==> config.mk <==
export PLATFORM = ihp-sg13g2
export DESIGN_NAME = im_loader
export DESIGN_NICKNAME = d
export VERILOG_FILES = /design/src/rtl/im_loader_pkg.sv /design/src/rtl/im_loader_be_word_packer.sv /design/src/rtl/im_loader.sv
export SDC_FILE = /design/constraint.sdc
export NUM_CORES = 1
export LEC_CHECK = 0
export BUFFER_PORTS_ARGS = -buffer_cell sg13g2_buf_2
export CAP_MARGIN = 20
export CORE_AREA = 20 20 181 184
export DETAILED_ROUTE_END_ITERATION = 6
export DIE_AREA = 0 0 201 204
export PLACE_DENSITY = 0.67
export SYNTH_ARGS = -nofsm -noshare
export SYNTH_HDL_FRONTEND = slang
export SYNTH_SLANG_ARGS = --single-unit
==> constraint.sdc <==
create_clock -name clk -period 1.72 [get_ports clk]
set_input_delay 0.086 -clock clk [delete_from_list [all_inputs] [get_ports clk]]
set_output_delay 0.086 -clock clk [all_outputs]
set_load 0.02 [all_outputs]
==> src/rtl/im_loader_pkg.sv <==
// Shared constants and state encoding for the instruction-memory loader.
// The IM occupies CPU byte addresses 0x0000_3000 + 4*i for word index i.
package im_loader_pkg;

  localparam int IM_WORDS = 256;
  localparam int WADDR_W  = 8;

  typedef enum logic [2:0] {
    LD_IDLE   = 3'd0,
    LD_LEN_HI = 3'd1,
    LD_LEN_LO = 3'd2,
    LD_DATA   = 3'd3,
    LD_CHK    = 3'd4,
    LD_DONE   = 3'd5,
    LD_ERR    = 3'd6
  } ld_state_e;

endpackage

==> src/rtl/im_loader_be_word_packer.sv <==
// Big-endian byte-to-word packer: the first byte of a word lands in [31:24].
// word_valid_o pulses combinationally with the 4th accepted byte, so the
// caller can register the completed word on that same edge.
module be_word_packer (
  input  logic        clk,
  input  logic        rst_n,
  input  logic        clear_i,
  input  logic        byte_valid_i,
  input  logic [7:0]  byte_i,
  output logic        word_valid_o,
  output logic [31:0] word_o
);

  logic [1:0]  lane_q, lane_d;
  logic [23:0] acc_q, acc_d;

  // Next lane/accumulator: shift each byte in from the right.
  always_comb begin
    lane_d = lane_q;
    acc_d  = acc_q;
    if (clear_i) begin
      lane_d = 2'd0;
      acc_d  = 24'd0;
    end else if (byte_valid_i) begin
      acc_d  = {acc_q[15:0], byte_i};
      lane_d = lane_q + 2'd1;
    end
  end

  // Lane counter and the three already-received bytes.
  always_ff @(posedge clk) begin
    if (!rst_n) begin
      lane_q <= 2'd0;
      acc_q  <= 24'd0;
    end else begin
      lane_q <= lane_d;
      acc_q  <= acc_d;
    end
  end

  assign word_valid_o = byte_valid_i && (lane_q == 2'd3) && !clear_i;
  assign word_o       = {acc_q, byte_i};

endmodule

==> src/rtl/im_loader.sv <==
// Instruction-memory loader: parses LEN_HI, LEN_LO, 4*N data bytes and an
// XOR checksum byte from a valid/ready byte stream, writes packed words to
// IM addresses 0..N-1 and holds the core in reset until a load completes.
// Handshake: a byte transfers on a posedge where in_valid && in_ready; the
// source keeps in_data stable while in_valid is high and in_ready is low.
module im_loader
  import im_loader_pkg::*;
(
  input  logic               clk,
  input  logic               rst_n,
  input  logic               start,
  input  logic               in_valid,
  input  logic [7:0]         in_data,
  output logic               in_ready,
  output logic               im_we,
  output logic [WADDR_W-1:0] im_waddr,
  output logic [31:0]        im_wdata,
  output logic               cpu_hold,
  output logic               load_done,
  output logic               load_err,
  output ld_state_e          dbg_state
);

  ld_state_e state_q, state_d;

  logic [7:0]         len_hi_q;
  logic [15:0]        len_q;
  logic [WADDR_W:0]   widx_q;
  logic [7:0]         chk_q;
  logic               im_we_q;
  logic [WADDR_W-1:0] im_waddr_q;
  logic [31:0]        im_wdata_q;
  logic               hold_q;
  logic               done_q;
  logic               err_q;

  logic        accept;
  logic        start_ok;
  logic [15:0] len_new;
  logic        last_word;
  logic        word_valid;
  logic [31:0] word;

  assign accept    = in_valid && in_ready;
  assign start_ok  = start && (state_q == LD_IDLE || state_q == LD_DONE || state_q == LD_ERR);
  assign len_new   = {len_hi_q, in_data};
  assign last_word = (16'(widx_q) == (len_q - 16'd1));

  be_word_packer u_packer (
    .clk          (clk),
    .rst_n        (rst_n),
    .clear_i      (start_ok),
    .byte_valid_i (accept && (state_q == LD_DATA)),
    .byte_i       (in_data),
    .word_valid_o (word_valid),
    .word_o       (word)
  );

  // Next-state logic and ready; no byte is taken during an IM write cycle.
  always_comb begin
    state_d  = state_q;
    in_ready = 1'b0;
    case (state_q)
      LD_IDLE: if (start) state_d = LD_LEN_HI;
      LD_LEN_HI: begin
        in_ready = !im_we_q;
        if (accept) state_d = LD_LEN_LO;
      end
      LD_LEN_LO: begin
        in_ready = !im_we_q;
        if (accept) begin
          if (len_new == 16'd0)                 state_d = LD_CHK;
          else if (len_new > 16'(IM_WORDS))     state_d = LD_ERR;
          else                                  state_d = LD_DATA;
        end
      end
      LD_DATA: begin
        in_ready = !im_we_q;
        if (word_valid && last_word) state_d = LD_CHK;
      end
      LD_CHK: begin
        in_ready = !im_we_q;
        if (accept) state_d = (in_data == chk_q) ? LD_DONE : LD_ERR;
      end
      LD_DONE, LD_ERR: if (start) state_d = LD_LEN_HI;
      default: state_d = LD_IDLE;
    endcase
  end

  // State register, length capture, checksum, write port and status flags.
  always_ff @(posedge clk) begin
    if (!rst_n) begin
      state_q    <= LD_IDLE;
      len_hi_q   <= 8'd0;
      len_q      <= 16'd0;
      widx_q     <= '0;
      chk_q      <= 8'd0;
      im_we_q    <= 1'b0;
      im_waddr_q <= '0;
      im_wdata_q <= 32'd0;
      hold_q     <= 1'b0;
      done_q     <= 1'b0;
      err_q      <= 1'b0;
    end else begin
      state_q <= state_d;
      im_we_q <= word_valid;
      if (word_valid) begin
        im_waddr_q <= widx_q[WADDR_W-1:0];
        im_wdata_q <= word;
        widx_q     <= widx_q + 1'b1;
      end
      if (accept && state_q == LD_LEN_HI) len_hi_q <= in_data;
      if (accept && state_q == LD_LEN_LO) len_q    <= len_new;
      if (accept && state_q == LD_DATA)   chk_q    <= chk_q ^ in_data;
      if (start_ok) begin
        widx_q <= '0;
        chk_q  <= 8'd0;
        done_q <= 1'b0;
        err_q  <= 1'b0;
        hold_q <= 1'b1;
      end
      if (state_d == LD_DONE && state_q != LD_DONE) begin
        done_q <= 1'b1;
        hold_q <= 1'b0;
      end
      if (state_d == LD_ERR && state_q != LD_ERR) err_q <= 1'b1;
    end
  end

  assign im_we     = im_we_q;
  assign im_waddr  = im_waddr_q;
  assign im_wdata  = im_wdata_q;
  assign cpu_hold  = hold_q;
  assign load_done = done_q;
  assign load_err  = err_q;
  assign dbg_state = state_q;

endmodule

==> ihp-sg13g2_excerpts/config.mk <==
# Some lines of ihp-sg13g2/config.mk
# The design's config.mk overrides what is set with ?=.
export DONT_USE_CELLS += \
sg13g2_lgcp_1 \
sg13g2_sighold \
sg13g2_slgcp_1 \
sg13g2_dfrbp_2
export CORE_MARGIN ?= 17.5
export PLACE_DENSITY ?= 0.65
export MIN_ROUTING_LAYER    ?= Metal2
export MAX_ROUTING_LAYER    ?= Metal5
==> ihp-sg13g2_excerpts/tech.lef <==
# Some lines of ihp-sg13g2/lef/sg13g2_tech.lef
LAYER Metal1
  TYPE ROUTING ;
  DIRECTION HORIZONTAL ;
  PITCH 0.42 ;
  WIDTH 0.16 ;
END Metal1
LAYER Metal2
  TYPE ROUTING ;
  DIRECTION VERTICAL ;
  PITCH 0.48 ;
  WIDTH 0.20 ;
END Metal2
LAYER Metal3
  TYPE ROUTING ;
  DIRECTION HORIZONTAL ;
  PITCH 0.42 ;
  WIDTH 0.20 ;
END Metal3
LAYER Metal4
  TYPE ROUTING ;
  DIRECTION VERTICAL ;
  PITCH 0.48 ;
  WIDTH 0.20 ;
END Metal4
LAYER Metal5
  TYPE ROUTING ;
  DIRECTION HORIZONTAL ;
  PITCH 0.42 ;
  WIDTH 0.20 ;
END Metal5
# Some lines of ihp-sg13g2/lef/sg13g2_stdcell.lef
SITE CoreSite
  CLASS CORE ;
  SIZE 0.48 BY 3.78 ;
END CoreSite
==> ihp-sg13g2_excerpts/setRC.tcl <==
# Some lines of ihp-sg13g2/setRC.tcl
# kohm/um and pF/um, for estimates until the routed wires are extracted.
set_layer_rc -layer Metal2 -resistance 2.53519E-03 -capacitance 1.69121E-04
set_layer_rc -layer Metal3 -resistance 1.54329E-03 -capacitance 1.82832E-04
set_layer_rc -layer Metal4 -resistance 6.31424E-04 -capacitance 1.66454E-04
set_layer_rc -layer Metal5 -resistance 6.84051E-04 -capacitance 8.57431E-05
set_wire_rc -signal -resistance 2.07259E-03 -capacitance 1.73072E-04
set_wire_rc -clock -resistance 2.48603E-03 -capacitance 1.44812E-04
==> ihp-sg13g2_excerpts/cells.lib <==
/* Parts of the Liberty data used for synthesis and timing (excerpt, values as in the source).
   Cells: for some kinds of gate, the type with the most total area after synthesis of run 1. It
   also covers part of the worst setup path after synthesis of run 1. Some of that path's arcs have
   their delay table, in full. Where several tables fit an arc's edges, the slowest sets its delay;
   tables that set no delay on this path are left out. Everything else is left out. */
/* ihp-sg13g2/lib/sg13g2_stdcell_typ_1p20V_25C.lib */
library (sg13g2_stdcell_typ_1p20V_25C) {
  delay_model : table_lookup;
  capacitive_load_unit (1,pf);
  leakage_power_unit : "1pW";
  time_unit : "1ns";
  voltage_unit : "1V";
  input_threshold_pct_fall : 50;
  input_threshold_pct_rise : 50;
  nom_temperature : 25;
  nom_voltage : 1.2;
  output_threshold_pct_fall : 50;
  output_threshold_pct_rise : 50;
  slew_lower_threshold_pct_fall : 20;
  slew_lower_threshold_pct_rise : 20;
  slew_upper_threshold_pct_fall : 80;
  slew_upper_threshold_pct_rise : 80;
  operating_conditions (sg13g2_stdcell_typ_1p20V_25C) {
    process : 1;
    temperature : 25;
    voltage : 1.2;
  }
  lu_table_template (TIMING_DELAY_7x7ds1) {
    variable_1 : input_net_transition;
    variable_2 : total_output_net_capacitance;
  }
  cell (sg13g2_a21o_1) {
    area : 12.7008;
    pin (X) {
      direction : "output";
      function : "((A1*A2)+B1)";
      max_capacitance : 0.3;
      timing () {
        related_pin : "A2";
        timing_sense : positive_unate;
        timing_type : combinational;
        when : "!B1";
        cell_rise (TIMING_DELAY_7x7ds1) {
          index_1 ("0.0186, 0.0966, 0.174, 0.3294, 0.6408, 1.263, 2.5074");
          index_2 ("0.001, 0.0234, 0.039, 0.0648, 0.108, 0.18, 0.3");
          values ( \
            "0.0846909, 0.155278, 0.199183, 0.271057, 0.390935, 0.59023, 0.922085", \
            "0.117911, 0.188922, 0.232824, 0.304773, 0.424575, 0.62442, 0.95584", \
            "0.142171, 0.214277, 0.258252, 0.330322, 0.450171, 0.649512, 0.981379", \
            "0.17877, 0.252846, 0.296815, 0.3688, 0.488619, 0.687889, 1.01985", \
            "0.232075, 0.311295, 0.355585, 0.427341, 0.546953, 0.74658, 1.07855", \
            "0.304253, 0.394796, 0.439326, 0.510855, 0.629981, 0.829792, 1.16153", \
            "0.400099, 0.509819, 0.556676, 0.629451, 0.749362, 0.949057, 1.28164" \
          );
        }
      }
    }
    pin (A1) {
      direction : "input";
      capacitance : 0.00271758;
    }
    pin (A2) {
      direction : "input";
      capacitance : 0.00280734;
    }
    pin (B1) {
      direction : "input";
      capacitance : 0.00263163;
    }
  }
  cell (sg13g2_a21oi_1) {
    area : 9.072;
    cell_leakage_power : 114.477;
    pin (Y) {
      direction : "output";
      function : "!((A1*A2)+B1)";
      max_capacitance : 0.3;
    }
    pin (A1) {
      direction : "input";
      capacitance : 0.00301392;
    }
    pin (A2) {
      direction : "input";
      capacitance : 0.00304949;
    }
    pin (B1) {
      direction : "input";
      capacitance : 0.00287829;
    }
  }
  cell (sg13g2_buf_1) {
    area : 7.2576;
    cell_leakage_power : 110.317;
    pin (X) {
      direction : "output";
      function : "A";
      max_capacitance : 0.3;
    }
    pin (A) {
      direction : "input";
      capacitance : 0.00226339;
    }
  }
  cell (sg13g2_buf_16) {
    area : 45.36;
    pin (X) {
      direction : "output";
      function : "A";
      max_capacitance : 4.8;
      timing () {
        related_pin : "A";
        timing_sense : positive_unate;
        timing_type : combinational;
        cell_fall (TIMING_DELAY_7x7ds1) {
          index_1 ("0.0186, 0.0966, 0.174, 0.3294, 0.6408, 1.263, 2.5074");
          index_2 ("0.001, 0.3744, 0.624, 1.0368, 1.728, 2.88, 4.8");
          values ( \
            "0.0631229, 0.12956, 0.165312, 0.223308, 0.320019, 0.480939, 0.749005", \
            "0.100157, 0.167888, 0.203552, 0.261638, 0.358405, 0.519348, 0.78702", \
            "0.124746, 0.194519, 0.230303, 0.288416, 0.385101, 0.546034, 0.813954", \
            "0.160312, 0.234926, 0.270804, 0.328902, 0.425571, 0.586231, 0.854067", \
            "0.208986, 0.292811, 0.329244, 0.386726, 0.482565, 0.643289, 0.910704", \
            "0.26891, 0.367907, 0.406347, 0.464199, 0.560185, 0.719694, 0.985989", \
            "0.346639, 0.465055, 0.50836, 0.569306, 0.66554, 0.826143, 1.0922" \
          );
        }
      }
    }
    pin (A) {
      direction : "input";
      capacitance : 0.0170499;
    }
  }
  cell (sg13g2_dfrbpq_1) {
    area : 48.9888;
    cell_leakage_power : 510.516;
    pin (Q) {
      direction : "output";
      function : "IQ";
      max_capacitance : 0.3;
    }
    pin (CLK) {
      direction : "input";
      capacitance : 0.00276968;
    }
    pin (D) {
      direction : "input";
      capacitance : 0.00141962;
    }
    pin (RESET_B) {
      direction : "input";
      capacitance : 0.00508666;
    }
    ff (IQ,IQN) {
      clear : "RESET_B'";
      clocked_on : "CLK";
      next_state : "D";
    }
  }
  cell (sg13g2_nand2_1) {
    area : 7.2576;
    cell_leakage_power : 81.2456;
    pin (Y) {
      direction : "output";
      function : "!(A*B)";
      max_capacitance : 0.3;
    }
    pin (A) {
      direction : "input";
      capacitance : 0.00288593;
    }
    pin (B) {
      direction : "input";
      capacitance : 0.00297812;
    }
  }
  cell (sg13g2_or4_1) {
    area : 14.5152;
    pin (X) {
      direction : "output";
      function : "(A+B+C+D)";
      max_capacitance : 0.3;
      timing () {
        related_pin : "A";
        timing_sense : positive_unate;
        timing_type : combinational;
        cell_fall (TIMING_DELAY_7x7ds1) {
          index_1 ("0.0186, 0.0966, 0.174, 0.3294, 0.6408, 1.263, 2.5074");
          index_2 ("0.001, 0.0234, 0.039, 0.0648, 0.108, 0.18, 0.3");
          values ( \
            "0.186325, 0.273292, 0.314355, 0.376627, 0.47518, 0.635858, 0.90263", \
            "0.21251, 0.299456, 0.341238, 0.403, 0.501472, 0.662333, 0.928837", \
            "0.231399, 0.318971, 0.360401, 0.422785, 0.520952, 0.681753, 0.948369", \
            "0.259576, 0.349301, 0.391453, 0.454151, 0.552887, 0.713769, 0.980452", \
            "0.297874, 0.392412, 0.436033, 0.500334, 0.599201, 0.760749, 1.0277", \
            "0.342544, 0.448359, 0.494647, 0.560988, 0.661532, 0.823234, 1.09098", \
            "0.390952, 0.517973, 0.570618, 0.642783, 0.748923, 0.912335, 1.18113" \
          );
        }
      }
    }
    pin (A) {
      direction : "input";
      capacitance : 0.00258785;
    }
    pin (B) {
      direction : "input";
      capacitance : 0.00249715;
    }
    pin (C) {
      direction : "input";
      capacitance : 0.00246439;
    }
    pin (D) {
      direction : "input";
      capacitance : 0.00238229;
    }
  }
  cell (sg13g2_xnor2_1) {
    area : 14.5152;
    cell_leakage_power : 194.767;
    pin (Y) {
      direction : "output";
      function : "!(A^B)";
      max_capacitance : 0.3;
    }
    pin (A) {
      direction : "input";
      capacitance : 0.00562179;
    }
    pin (B) {
      direction : "input";
      capacitance : 0.00508831;
    }
  }
}
# The excerpt's cells in the synthesized netlist of run 1
# synth_cells_by_type
cell,n,total_area_um2
dfrbpq_1,114,5584.7
nand2_1,127,921.7
a21oi_1,96,870.9
buf_1,44,319.3
xnor2_1,20,290.3
a21o_1,4,50.8
buf_16,1,45.4
or4_1,2,29.0
types not in the excerpt (25),204,2004.8
total,612,10117.0

# Slew, load and delay along the worst setup path after synthesis of run 1
# OpenSTA, ideal clock, no wires.
# synth_path_start
kind,register -> register
launch_clk_at_ns,0.0000
# synth_path_arcs
cell,arc,edge_in_out,in_slew_ns,fanout,output_load_pF,cell_delay_ns
dfrbpq_1,CLK->Q,rise->fall,0.0000,1,0.0168,0.1839
buf_16,A->X,fall->fall,0.0597,8,0.0247,0.0869
nor4_2,A->Y,fall->rise,0.0220,7,0.0257,0.2604
nand2_2,B->Y,rise->fall,0.2738,5,0.0158,0.1310
or3_1,B->X,fall->fall,0.0876,1,0.0025,0.1580
and3_1,C->X,fall->fall,0.0330,1,0.0026,0.0804
or4_1,A->X,fall->fall,0.0216,2,0.0060,0.2066
a221oi_1,B2->Y,fall->rise,0.0517,1,0.0028,0.1362
a21o_1,A2->X,rise->rise,0.1068,1,0.0014,0.1224
# synth_capture
t_arrival_ns,1.3657
required_ns,1.6032
path_slack_ns,0.2375

==> results of run 1 <==
-- logic make-up after synthesis --
logic type | count (synthesis)
XOR/XNOR | 38
multiplexers | 2
other | 1
buffers and inverters | 62
flip-flops | 114
AND/OR/NAND/NOR | 283
AO/OA/AOI/OAI | 112
-- final cells by class --
| type | instances | area [um^2] |
|---|---|---|
| Inverter | 8 | 43.5 |
| Fill cell | 1456 | 12300 |
| Tie cell | 114 | 827 |
| Clock inverter | 14 | 76.2 |
| Timing Repair Buffer | 127 | 1130 |
| Sequential cell | 114 | 5580 |
| Clock buffer | 49 | 1500 |
| Multi-Input combinational cell | 435 | 4020 |
-- state kept, by name, summed over array words and instances, names as in the netlist --
register,flops
widx_q,9
load_done,1
im_waddr,8
chk_q,8
cpu_hold,1
im_we,1
load_err,1
len_hi_q,8
dbg_state,3
len_q,16
u_packer.lane_q,2
u_packer.acc_q,24
im_wdata,32
-- synthesized netlist by cell type (3+ instances only) --
master / count
and3_1: 4
nor2_1: 36
and2_1: 3
nand2b_1: 71
inv_1: 8
nand3b_1: 3
a221oi_1: 3
a21o_1: 4
buf_1: 44
a21oi_1: 96
nand3_1: 5
dfrbpq_1: 114
buf_2: 8
xor2_1: 18
nor3_1: 5
nor4_1: 9
xnor2_1: 20
nand2_1: 127
o21ai_1: 7
nand4_1: 8
-- layout by cell type, fill, tap and decap left out, drive strengths merged, types with 4 or more instances in the layout --
cell	netlist	routed
nand2	128	128
dlygate4sd3	0	10
dfrbpq	114	114
nor4	11	11
inv	8	22
xnor2	20	20
and3	4	4
buf	54	166
nor3	6	6
a21o	4	4
a21oi	96	96
nand2b	71	71
tiehi	1	114
nand3	5	5
xor2	18	18
nor2	36	36
nand4	8	8
o21ai	7	7
-- worst reg2reg max path: stages (launching register included) --
cell,delay [ps]
dfrbpq_1,220
nor3_1,240
a21o_1,170
and4_1,140
nand4_1,140
or4_1,210
a221oi_1,160
a21o_1,130
-- stage by stage --
step           hold slack [ps]  std cells  setup slack (ps)  instance area [um^2]  util [%]
6_report                  89.9        861               206                 13200      51.7
4_1_cts                    106        861               222                 13200      51.7
5_1_grt                    103        861               122                 13200      51.7
3_5_place_dp               273        788               241                 11400      44.8
2_1_floorplan              269        725               238                 10900         -
3_3_place_gp               277        788               279                 11400      44.8
-- per-layer routing --
layer | vias to the layer above | routed length [um]
Metal5 | - | 0
Metal4 | 0 | 156
Metal3 | 41 | 8660
Metal2 | 1924 | 9690
Metal1 | 2473 | -
-- worst max path at each step --
stage	from	to	slack (ps)	cells past startpoint
2_1_floorplan	len_q[0]	load_err	240	8
3_3_place_gp	len_q[0]	load_err	280	8
3_5_place_dp	len_q[5]	dbg_state[0]	240	7
4_1_cts	len_q[5]	load_err	220	7
5_1_grt	len_q[5]	load_err	120	7
6_report	len_q[5]	load_err	210	7
-- power by group through the flow --
stage               registers (uW)  clock network [uW]  logic, uW
finish                        3770                3860        756
global route                  3770                4050        833
CTS                           3770                3900        752
detailed placement            3790                   0        733
global placement              3790                   0        737
floorplan                     3790                   0        556
==> summary.md, run 1 <==
| Metric | Value |
|---|---|
| Reg2reg setup slack | `210 ps` |
| Slew Limit Fails | `0` |
| DRC | `0` |
| Comb pwr share | `9.0%` |
| Post-CTS setup buffer count | `0` |
| Max-fanout violation count | `1` |
| Crit path cell chain | `nor3_1, a21o_1, and4_1, nand4_1, or4_1, a221oi_1, a21o_1` |
| Hold_buf cts | `10` |
| Hold Path Sink | `im_waddr[7]` |
| Root Driver | `buf_8` |
| Synth top area cells | `dfrbpq_1 (55%), nand2_1 (9.1%), a21oi_1 (8.6%), nand2b_1 (6.4%), buf_1 (3.2%)` |
| Setup TNS | `0 ps` |
| Vias in the first global route | `4737` |
| Startpoint Class | `flop` |
| Final global-route overflow total | `0` |
| Clk slew on worst S/H paths | `20 ps` |
| Finish-stage setup viols | `0` |
| Die height | `204 um` |
| CTS tree | `done` |
| Vias | `4438` |
| Crit-path slowest cell | `nor3_1` |
| Crit path top cell by count | `a21o_1` |
| Die area | `0.0410 mm^2` |
| Initial DRC count | `about 150` |
| # port buffers | `59` |
| CTS Sinks | `114` |
| RR Startpoint | `len_q[5]` |
| Busiest grt layer | `Metal2` |
| Yosys warnings | `1` |
| Share of layout cells above drive strength 1 | `13.8%` |
| CTS Buf Count | `49` |
| Final hold violation count | `0` |
| Worst EP arrival | `between 1500 and 2000 ps` |
| Metal3 usage | `between 10% and 20%` |
| Worst Path Buf+Inv | `0` |
| Avg WL per Cell | `21.5 um` |
| Cells after synthesis | `slightly above 600` |
| Initial Util | `39.6%` |
| PnR Total Power | `around 8400 uW` |
| CTS H-tree depth | `5` |
| CP peak stage delay | `240 ps` |
| Tap cells | `0` |
| Max Root-Sink Buffers | `3` |
| Status | `finished with violations` |
| Register area share after synthesis | `between 50 and 60%` |
| Total GRT Usage | `6.27%` |
| Synth cell types | `33` |
| Psw | `1590 uW` |
| Top fanout value on the critical path | `7` |
| # Max-Cap Violations | `0` |
| FP Rows | `42` |
| Routability Congestion | `slightly above 0.5` |
| ANT cells | `0` |
| Mux cell area share after synthesis | `less than 1%` |
| Nets | `861` |
| Worst-Skew Late Latency | `around 370 ps` |
| Fin crit share | `88.0%` |
| Pwr Density | `~640 mW/mm^2` |
| CP Class | `reg -> reg` |
| Leak | `0.844 uW` |
| Xor and xnor area share after synthesis | `under 10%` |
| Horiz. Die Dim | `201 um` |
| DRT Wirelength | `18500 um` |
| Synth top area share | `55.2%` |
| Main synth FF type | `dfrbpq_1` |
| WHS Path Cells | `5` |
| Post-synthesis compound-gate area fraction | `10.4%` |
| Power share of the sequential group | `44.9%` |
| Metal2 GRT Util | `14.7%` |
| Syn Area/Cell | `16.5 um^2` |
| Synth-to-layout area growth | `30.4%` |
| Largest family of logic cells by synthesized area | `simple AND/OR/NAND/NOR gates` |
| R2R Path End | `load_err` |
| Min-delay src | `in_valid` |
| R2R depth | `7` |
| CP Capture Type | `flop` |
| First-pass GRT wire length | `roughly 30000 um` |
| Number of gates resized after CTS | `0` |
| Final Critical Period | `1510 ps` |
| Worst Path Required | `between 1500 and 2000 ps` |
| Failing checks | `fanout limit` |
| Fmax | `661 MHz` |
| Hold Path Class | `in -> reg` |
| Total iterations of the first detailed-routing run | `4` |
| Core area | `0.0255 mm^2` |
| Via-to-Cell Ratio | `5.15` |
| Largest net degree at the start of global routing | `17` |
| Power Internal | `between 6000 and 7000 uW` |
| Unrepaired setup endpoints after global routing | `no` |
| Sw frac | `between 10% and 20%` |
| Largest area contributor in the netlist | `dfrbpq_1` |
| Clock Skew | `3.60 ps` |
| #FFs+latches synth | `114` |
| Synthesized area | `0.0101 mm^2` |
| CP delay by family, top | `simple AND/OR/NAND/NOR gates` |
| Metal4 usage | `0%` |
| DP Wirelength | `~14000 um` |
| Slew margin rel. | `89.8%` |
| ANT nets after route | `0` |
| I/O pin total | `60` |
| Simple-gate share of the synthesized area | `23.5%` |
| Worst slew pin tran | `between 200 and 300 ps` |
| Initial antenna violation count | `0` |
| Clock share of power | `46.1%` |
| VDD IR max | `approximately 12 mV` |
No activity file was read; power rests on OpenSTA's default activity.
==> run 2: changes to the inputs <==
CORE_AREA = 20 20 192 195   (was 20 20 181 184)
CTS_CLUSTER_DIAMETER = 60   (was default)
DIE_AREA = 0 0 212 215   (was 0 0 201 204)
PLACE_DENSITY = 0.61   (was 0.67)
==> run 2 against run 1 <==
The run still ends with fanout limit unresolved. First-iteration DRC count decreased by 14%. Critical path depth rose by 1. Final cell count is 0.35% lower. Cell area is 0.12% lower. Routed wire length increased by 0.44%. Clock power barely moved. Highest routed layer unchanged.
==> summary.md, run 2 (same netlist as run 1, synthesis figures left out) <==
| Metric | Value |
|---|---|
| Tap cells | `0 (unchanged)` |
| Min-delay src | `in_valid` |
| Post-CTS setup buffer count | `0 (unchanged)` |
| Core area | `0.0292 mm^2 (+14%)` |
| Slew margin rel. | `89.8% (about the same)` |
| FP Rows | `45 (+7.1%)` |
| Top fanout value on the critical path | `8 (+1)` |
| Finished Layout Cells | `858 (-0.35%)` |
| Final hold violation count | `0 (unchanged)` |
| CTS Sinks | `114 (unchanged)` |
| Share of layout cells above drive strength 1 | `13.3% (-0.53 points)` |
| Total iterations of the first detailed-routing run | `4 (unchanged)` |
| Placed Instance Area | `0.0114 mm^2 (-0.14%)` |
| Failing checks | `fanout limit` |
| Finish-stage setup viols | `0 (unchanged)` |
| DRC | `0 (unchanged)` |
| CTS Buf Count | `49 (unchanged)` |
| Worst-Skew Late Latency | `360 ps (about the same)` |
| Commonest cells after routing, fill and taps aside | `nand2_1 (127), dfrbpq_1 (114), tiehi (114)` |
| Worst EP arrival | `1750 ps (about the same)` |
| # Max-Cap Violations | `0 (unchanged)` |
| Fin crit share | `87.8% (-0.18 points)` |
| Max Root-Sink Buffers | `3 (unchanged)` |
| Initial Util | `34.6% (-5.0 points)` |
| CP Class | `reg -> reg` |
| Final WS setup | `209 ps (+3.04 ps)` |
| Avg WL per Cell | `21.7 um (+0.79%)` |
| Final instance area | `0.0132 mm^2 (-0.12%)` |
| DRT Wirelength | `18600 um (+0.44%)` |
| Worst slew pin tran | `257 ps (+0.274 ps)` |
| Nets | `858 (-0.35%)` |
| Synth-to-layout area growth | `30.2%` |
| Total GRT Usage | `5.61% (-0.66 points)` |
| Largest net degree at the start of global routing | `17 (unchanged)` |
| Worst Path Required | `1960 ps (about the same)` |
| Setup TNS | `0 ps (unchanged)` |
| Die area | `0.0456 mm^2 (+11%)` |
| VDD IR max | `10.1 mV (-14%)` |
| Clock Skew | `3.50 ps (-0.0927 ps)` |
| Clk slew on worst S/H paths | `20 ps (about the same)` |
| First-pass GRT wire length | `29500 um (-0.73%)` |
| Horiz. Die Dim | `212 um (+5.5%)` |
| RR Startpoint | `len_q[0]` |
| ANT nets after route | `0 (unchanged)` |
| Vias | `4388 (-1.1%)` |
| WL Metal3 | `8720 um (+0.68%)` |
| DP Wirelength | `13800 um (-0.60%)` |
| Pre-CTS setup slack | `235 ps (-6.45 ps)` |
| Status | `finished with violations` |
| Commonest non-fill, non-tap cell in the layout | `nand2_1` |
| Root Driver | `buf_8` |
| ANT cells | `0 (unchanged)` |
| Max reg flops | `32 (unchanged)` |
| I/O pin total | `60 (unchanged)` |
| Inst Count DP | `785 (-0.38%)` |
| Via-to-Cell Ratio | `5.11 (-0.78%)` |
| Die height | `215 um (+5.4%)` |
| CTS H-tree depth | `5 (unchanged)` |
| Length of routed wiring on Metal2 | `9770 um (+0.84%)` |
| # port buffers | `59 (unchanged)` |
| Startpoint Class | `flop` |
| Initial DRC count | `130 (-14%)` |
| # fillers | `1772 (+22%)` |
| Hold Path Class | `in -> reg` |
| Final global-route overflow total | `0 (unchanged)` |
| CTS tree | `done` |
| Pwr Density | `636 mW/mm^2 (about the same)` |
| Routability Congestion | `0.514 (about the same)` |
| Final Critical Period | `1510 ps (-3.04 ps)` |
| Fmax | `662 MHz (+0.20%)` |
| Initial antenna violation count | `0 (unchanged)` |
| CP Capture Type | `flop` |
| Leak | `1.07 uW (+27%)` |
| Critical Path Source | `len_q[0]` |
| Unrepaired setup endpoints after global routing | `no` |
| Vias in the first global route | `4709 (-0.59%)` |
| Max-fanout violation count | `1 (unchanged)` |
| Metal4 wire len | `99 um (-37%)` |
| Slew Limit Fails | `0 (unchanged)` |
run 2: cell count changes in the layout (fill, tap and decap cells not counted):
cell,before,now
buf_2,66,60
buf_8,33,34
buf_1,51,53
run 2: repair_timing:
action / in CTS / in global routing
hold buffers: 10 / 0
gates resized for setup: 0 / 0
hold endpoints to repair: 35 / 0
run 2: worst max-delay path, stage by stage, from the launching register on:
cell	delay [ps]
dfrbpq_1	230
nor4_2	250
buf_1	170
nand4_1	130
o21ai_1	90
nor2_1	60
or4_1	200
a221oi_1	150
a21o_1	130
run 2: routing by layer:
layer	part of all wire [%]	global-route usage, %	vias up
Metal1	-	-	2473
Metal2	53	13.0	1896
Metal3	47	9.76	19
Metal4	0.53	0	0
Metal5	0	0	-
run 2: stage by stage:
stage / power, uW / hold WS (ps) / utilization [%]
after global placement: 4540 / 278 / 39.1
after detailed placement: 4540 / 278 / 39.1
final: 8370 / 145 / 45.1
after CTS: 8420 / 115 / 45.1
after global routing: 8670 / 137 / 45.1
after floorplan: 4340 / 269 / -
run 2: layout make-up:
type / count / area, um^2 / share of cell area, %
Multi-Input combinational cell: 435 / 4020 / 30.5
Clock buffer: 49 / 1500 / 11.4
Tie cell: 114 / 827 / 6.28
Timing Repair Buffer: 124 / 1120 / 8.47
Sequential cell: 114 / 5580 / 42.4
Inverter: 8 / 43.5 / 0.331
Clock inverter: 14 / 76.2 / 0.579
run 2: path summary, 6_finish.rpt:
kind,depth (start not counted),endpoint,slack (ps)
setup reg to reg,8,load_err,210
hold reg to reg,2,cpu_hold,280
setup / recovery,8,load_err,210
hold / removal,5,im_waddr[0],140
run 2: report_power, final:
part | internal, uW | switching [uW] | total (uW)
clock | 2770 | 1070 | 3840
combinational | 316 | 444 | 760
sequential | 3710 | 59.6 | 3770
==> run 3: changes to the inputs <==
ABC_AREA = 1   (was default)
CORE_AREA = 20 20 186 189   (was 20 20 192 195)
DIE_AREA = 0 0 206 209   (was 0 0 212 215)
PLACE_DENSITY = 0.62   (was 0.61)
==> run 3 against run 2 <==
The run still ends with fanout limit unresolved. Die area shrank 5.5%. Critical path depth grew 3. Setup slack lost 84 ps. Total power is 8.5% lower. Final cell count is 2.1% lower. Sequential share of layout area rose by 1.4 points. Routed wire length shrank 3.2%. Maximum frequency down 5.3%. Critical path type unchanged. Critical endpoint is now u_packer.acc_q[18]. Largest cell class unchanged.
==> summary.md, run 3 <==
| Metric | Value |
|---|---|
| Tap cells | `0 (unchanged)` |
| Slew margin rel. | `88.7% (-1.1 points)` |
| I/O pin total | `60 (unchanged)` |
| Cells after synthesis | `575 (-6.0%)` |
| Commonest cells after routing, fill and taps aside | `dfrbpq_1 (114), tiehi (114), a21oi_1 (110)` |
| RR Startpoint | `dbg_state[0]` |
| Status | `finished with violations` |
| FP Rows | `44 (-2.2%)` |
| Final hold violation count | `0 (unchanged)` |
| Multi-input gate area | `0.00316 mm^2 (-21%)` |
| CP Class | `reg -> reg` |
| Horiz. Die Dim | `206 um (-2.8%)` |
| Reg2reg setup slack | `130 ps (-80 ps)` |
| Startpoint Class | `flop` |
| Placed Instance Area | `0.0110 mm^2 (-3.7%)` |
| Clk slew on worst S/H paths | `20 ps (about the same)` |
| VDD IR max | `5.59 mV (-44%)` |
| ANT cells | `0 (unchanged)` |
| Synth cell types | `25 (-24%)` |
| #FFs+latches synth | `114 (unchanged)` |
| Hold Path Class | `in -> reg` |
| CTS H-tree depth | `5 (unchanged)` |
| First-pass GRT wire length | `28000 um (-5.1%)` |
| Unrepaired setup endpoints after global routing | `no` |
| Top post-synthesis cells by count | `dfrbpq_1 (114), a21oi_1 (110), o21ai_1 (101)` |
| Initial DRC count | `137 (+5.4%)` |
| Initial antenna violation count | `0 (unchanged)` |
| Leak | `0.996 uW (-7.0%)` |
| # fillers | `1665 (-6.0%)` |
| R2R depth | `11 (+3)` |
| DRT Wirelength | `18000 um (-3.2%)` |
| Failing checks | `fanout limit` |
| Synth-to-layout area growth | `34.6%` |
| Syn Area/Cell | `16.5 um^2 (-0.36%)` |
| Die height | `209 um (-2.8%)` |
| R2R Path End | `u_packer.acc_q[18]` |
| Top fanout value on the critical path | `7 (-1)` |
| Yosys warnings | `1 (unchanged)` |
| Min-delay src | `in_valid` |
| Fmax | `627 MHz (-5.3%)` |
| WHS Path Cells | `5 (unchanged)` |
| Slew Limit Fails | `0 (unchanged)` |
| Via-to-Cell Ratio | `5.20 (+1.7%)` |
| Total iterations of the first detailed-routing run | `4 (unchanged)` |
| Max reg flops | `32 (unchanged)` |
| Routability Congestion | `0.504 (-2.0%)` |
| Max Root-Sink Buffers | `3 (unchanged)` |
| DRC | `0 (unchanged)` |
| ANT nets after route | `0 (unchanged)` |
| Vias in the first global route | `4500 (-4.4%)` |
| Largest net degree at the start of global routing | `17 (unchanged)` |
| Worst-Skew Late Latency | `370 ps (about the same)` |
| Hold WS | `83.5 ps (-61.0 ps)` |
| CP Capture Type | `flop` |
| Worst slew pin tran | `284 ps (+27.7 ps)` |
| Vias | `4371 (-0.39%)` |
| WL Metal3 | `8410 um (-3.6%)` |
| Metal4 wire len | `151 um (+53%)` |
| Synthesized area | `0.00947 mm^2 (-6.4%)` |
| Root Driver | `buf_8` |
| Synth top area cells | `dfrbpq_1 (59%), a21oi_1 (11%), o21ai_1 (9.7%), inv_1 (4.5%), nand2_1 (2.8%)` |
| Top-count cell post-synth | `dfrbpq_1` |
| Final Critical Period | `1590 ps (+84.0 ps)` |
| Setup TNS | `0 ps (unchanged)` |
| Total GRT Usage | `5.63% (+0.019 points)` |
| Clock Skew | `17.8 ps (+14.3 ps)` |
| Die area | `0.0431 mm^2 (-5.5%)` |
| CTS Sinks | `114 (unchanged)` |
| Core area | `0.0275 mm^2 (-5.8%)` |
| Avg WL per Cell | `21.4 um (-1.1%)` |
| Final instance area | `0.0128 mm^2 (-3.2%)` |
| Register area | `0.00558 mm^2 (unchanged)` |
| Main synth FF type | `dfrbpq_1` |
| Worst EP arrival | `1830 ps (+80 ps)` |
| Max-fanout violation count | `1 (unchanged)` |
| Initial Util | `34.4% (-0.22 points)` |
| Worst Path Required | `1960 ps (about the same)` |
| CTS tree | `done` |
| Register area share after synthesis | `59.0% (+3.8 points)` |
| Pwr Density | `601 mW/mm^2 (-5.4%)` |
| DP Wirelength | `13600 um (-1.6%)` |
| CTS Buf Count | `49 (unchanged)` |
| # Max-Cap Violations | `0 (unchanged)` |
| Fin crit share | `92.7% (+4.9 points)` |
| Hold Path Sink | `chk_q[1]` |
| Final global-route overflow total | `0 (unchanged)` |
| Finish-stage setup viols | `0 (unchanged)` |
| Synth top area share | `59.0% (+3.8 points)` |
| Length of routed wiring on Metal2 | `9450 um (-3.4%)` |
| Share of layout cells above drive strength 1 | `16.3% (+3.0 points)` |
| Nets | `840 (-2.1%)` |
| Largest area contributor in the netlist | `dfrbpq_1` |
| # port buffers | `59 (unchanged)` |
[run 3: changes by cell type in the layout (fill, tap and decap cells not counted), moves of 11 or more]
cell / delta
nand2_1: -90
inv_1: +71
xor2_1: -11
o21ai_1: +94
a21oi_1: +14
nand2b_1: -69
buf_1: -12
[run 3: worst max-delay path: stages (launching register included)]
cell      delay [ps]
dfrbpq_1         210
inv_1             70
nand2_2           70
nand3_1           80
nand3_1          140
nor2_2           100
buf_1            160
buf_1            180
buf_2            150
buf_1            160
o21ai_1           90
a21oi_1           70
[run 3: kinds of logic (layout without fill, tap and decap cells)]
family / Yosys count / in the layout / share of synthesized area [%]
flip-flops: 114 / 114 / 59.0
XOR/XNOR: 17 / 17 / 2.61
other: 1 / 114 / 0.0766
buffers and inverters: 116 / 268 / 7.62
AO/OA/AOI/OAI: 212 / 212 / 20.4
AND/OR/NAND/NOR: 115 / 115 / 10.4
[run 3: cell type report]
type	instances	area share, %
Clock buffer	49	11.8
Clock inverter	14	0.598
Tie cell	114	6.49
Multi-Input combinational cell	344	24.8
Inverter	82	3.54
Timing Repair Buffer	123	9.02
Sequential cell	114	43.8
[run 3: power by group]
group	switching (uW)	total [uW]	internal [uW]
clock network	1080	3850	2770
registers	4.91	3620	3610
logic	132	193	60.8
[run 3: stage by stage]
stage / worst slack (ps) / utilization, % / instances / total power, uW
after floorplan: 365 / - / 688 / 3750
after global routing: 0.353 / 46.3 / 840 / 7860
after global placement: 137 / 39.9 / 766 / 3820
final: 125 / 46.3 / 840 / 7660
after detailed placement: 94.3 / 39.9 / 766 / 3820
after CTS: 84.7 / 46.2 / 838 / 7700
[run 3: layer usage]
metal	global-route usage, %	vias up	share of wire, %
Metal5	0	-	0
Metal4	0	0	0.84
Metal3	9.77	41	47
Metal2	13.1	1913	52
Metal1	-	2417	-
[run 3: how the worst max path moves through the flow]
stage,start,endpoint,slack [ps],depth (start not counted)
after floorplan,dbg_state[1],widx_q[6],370,14
after global placement,len_q[0],load_err,140,12
after detailed placement,dbg_state[0],u_packer.acc_q[18],90,11
after CTS,dbg_state[0],u_packer.acc_q[18],80,11
after global routing,dbg_state[0],u_packer.acc_q[18],0.4,11
final,dbg_state[0],u_packer.acc_q[18],130,11
[run 3: what timing repair did]
action / 4_1_cts / 5_1_grt
hold buffers: 9 / 0
gates resized for setup: 0 / 4
setup endpoints to repair: 0 / 15
setup buffers: 0 / 2
hold endpoints to repair: 18 / 0
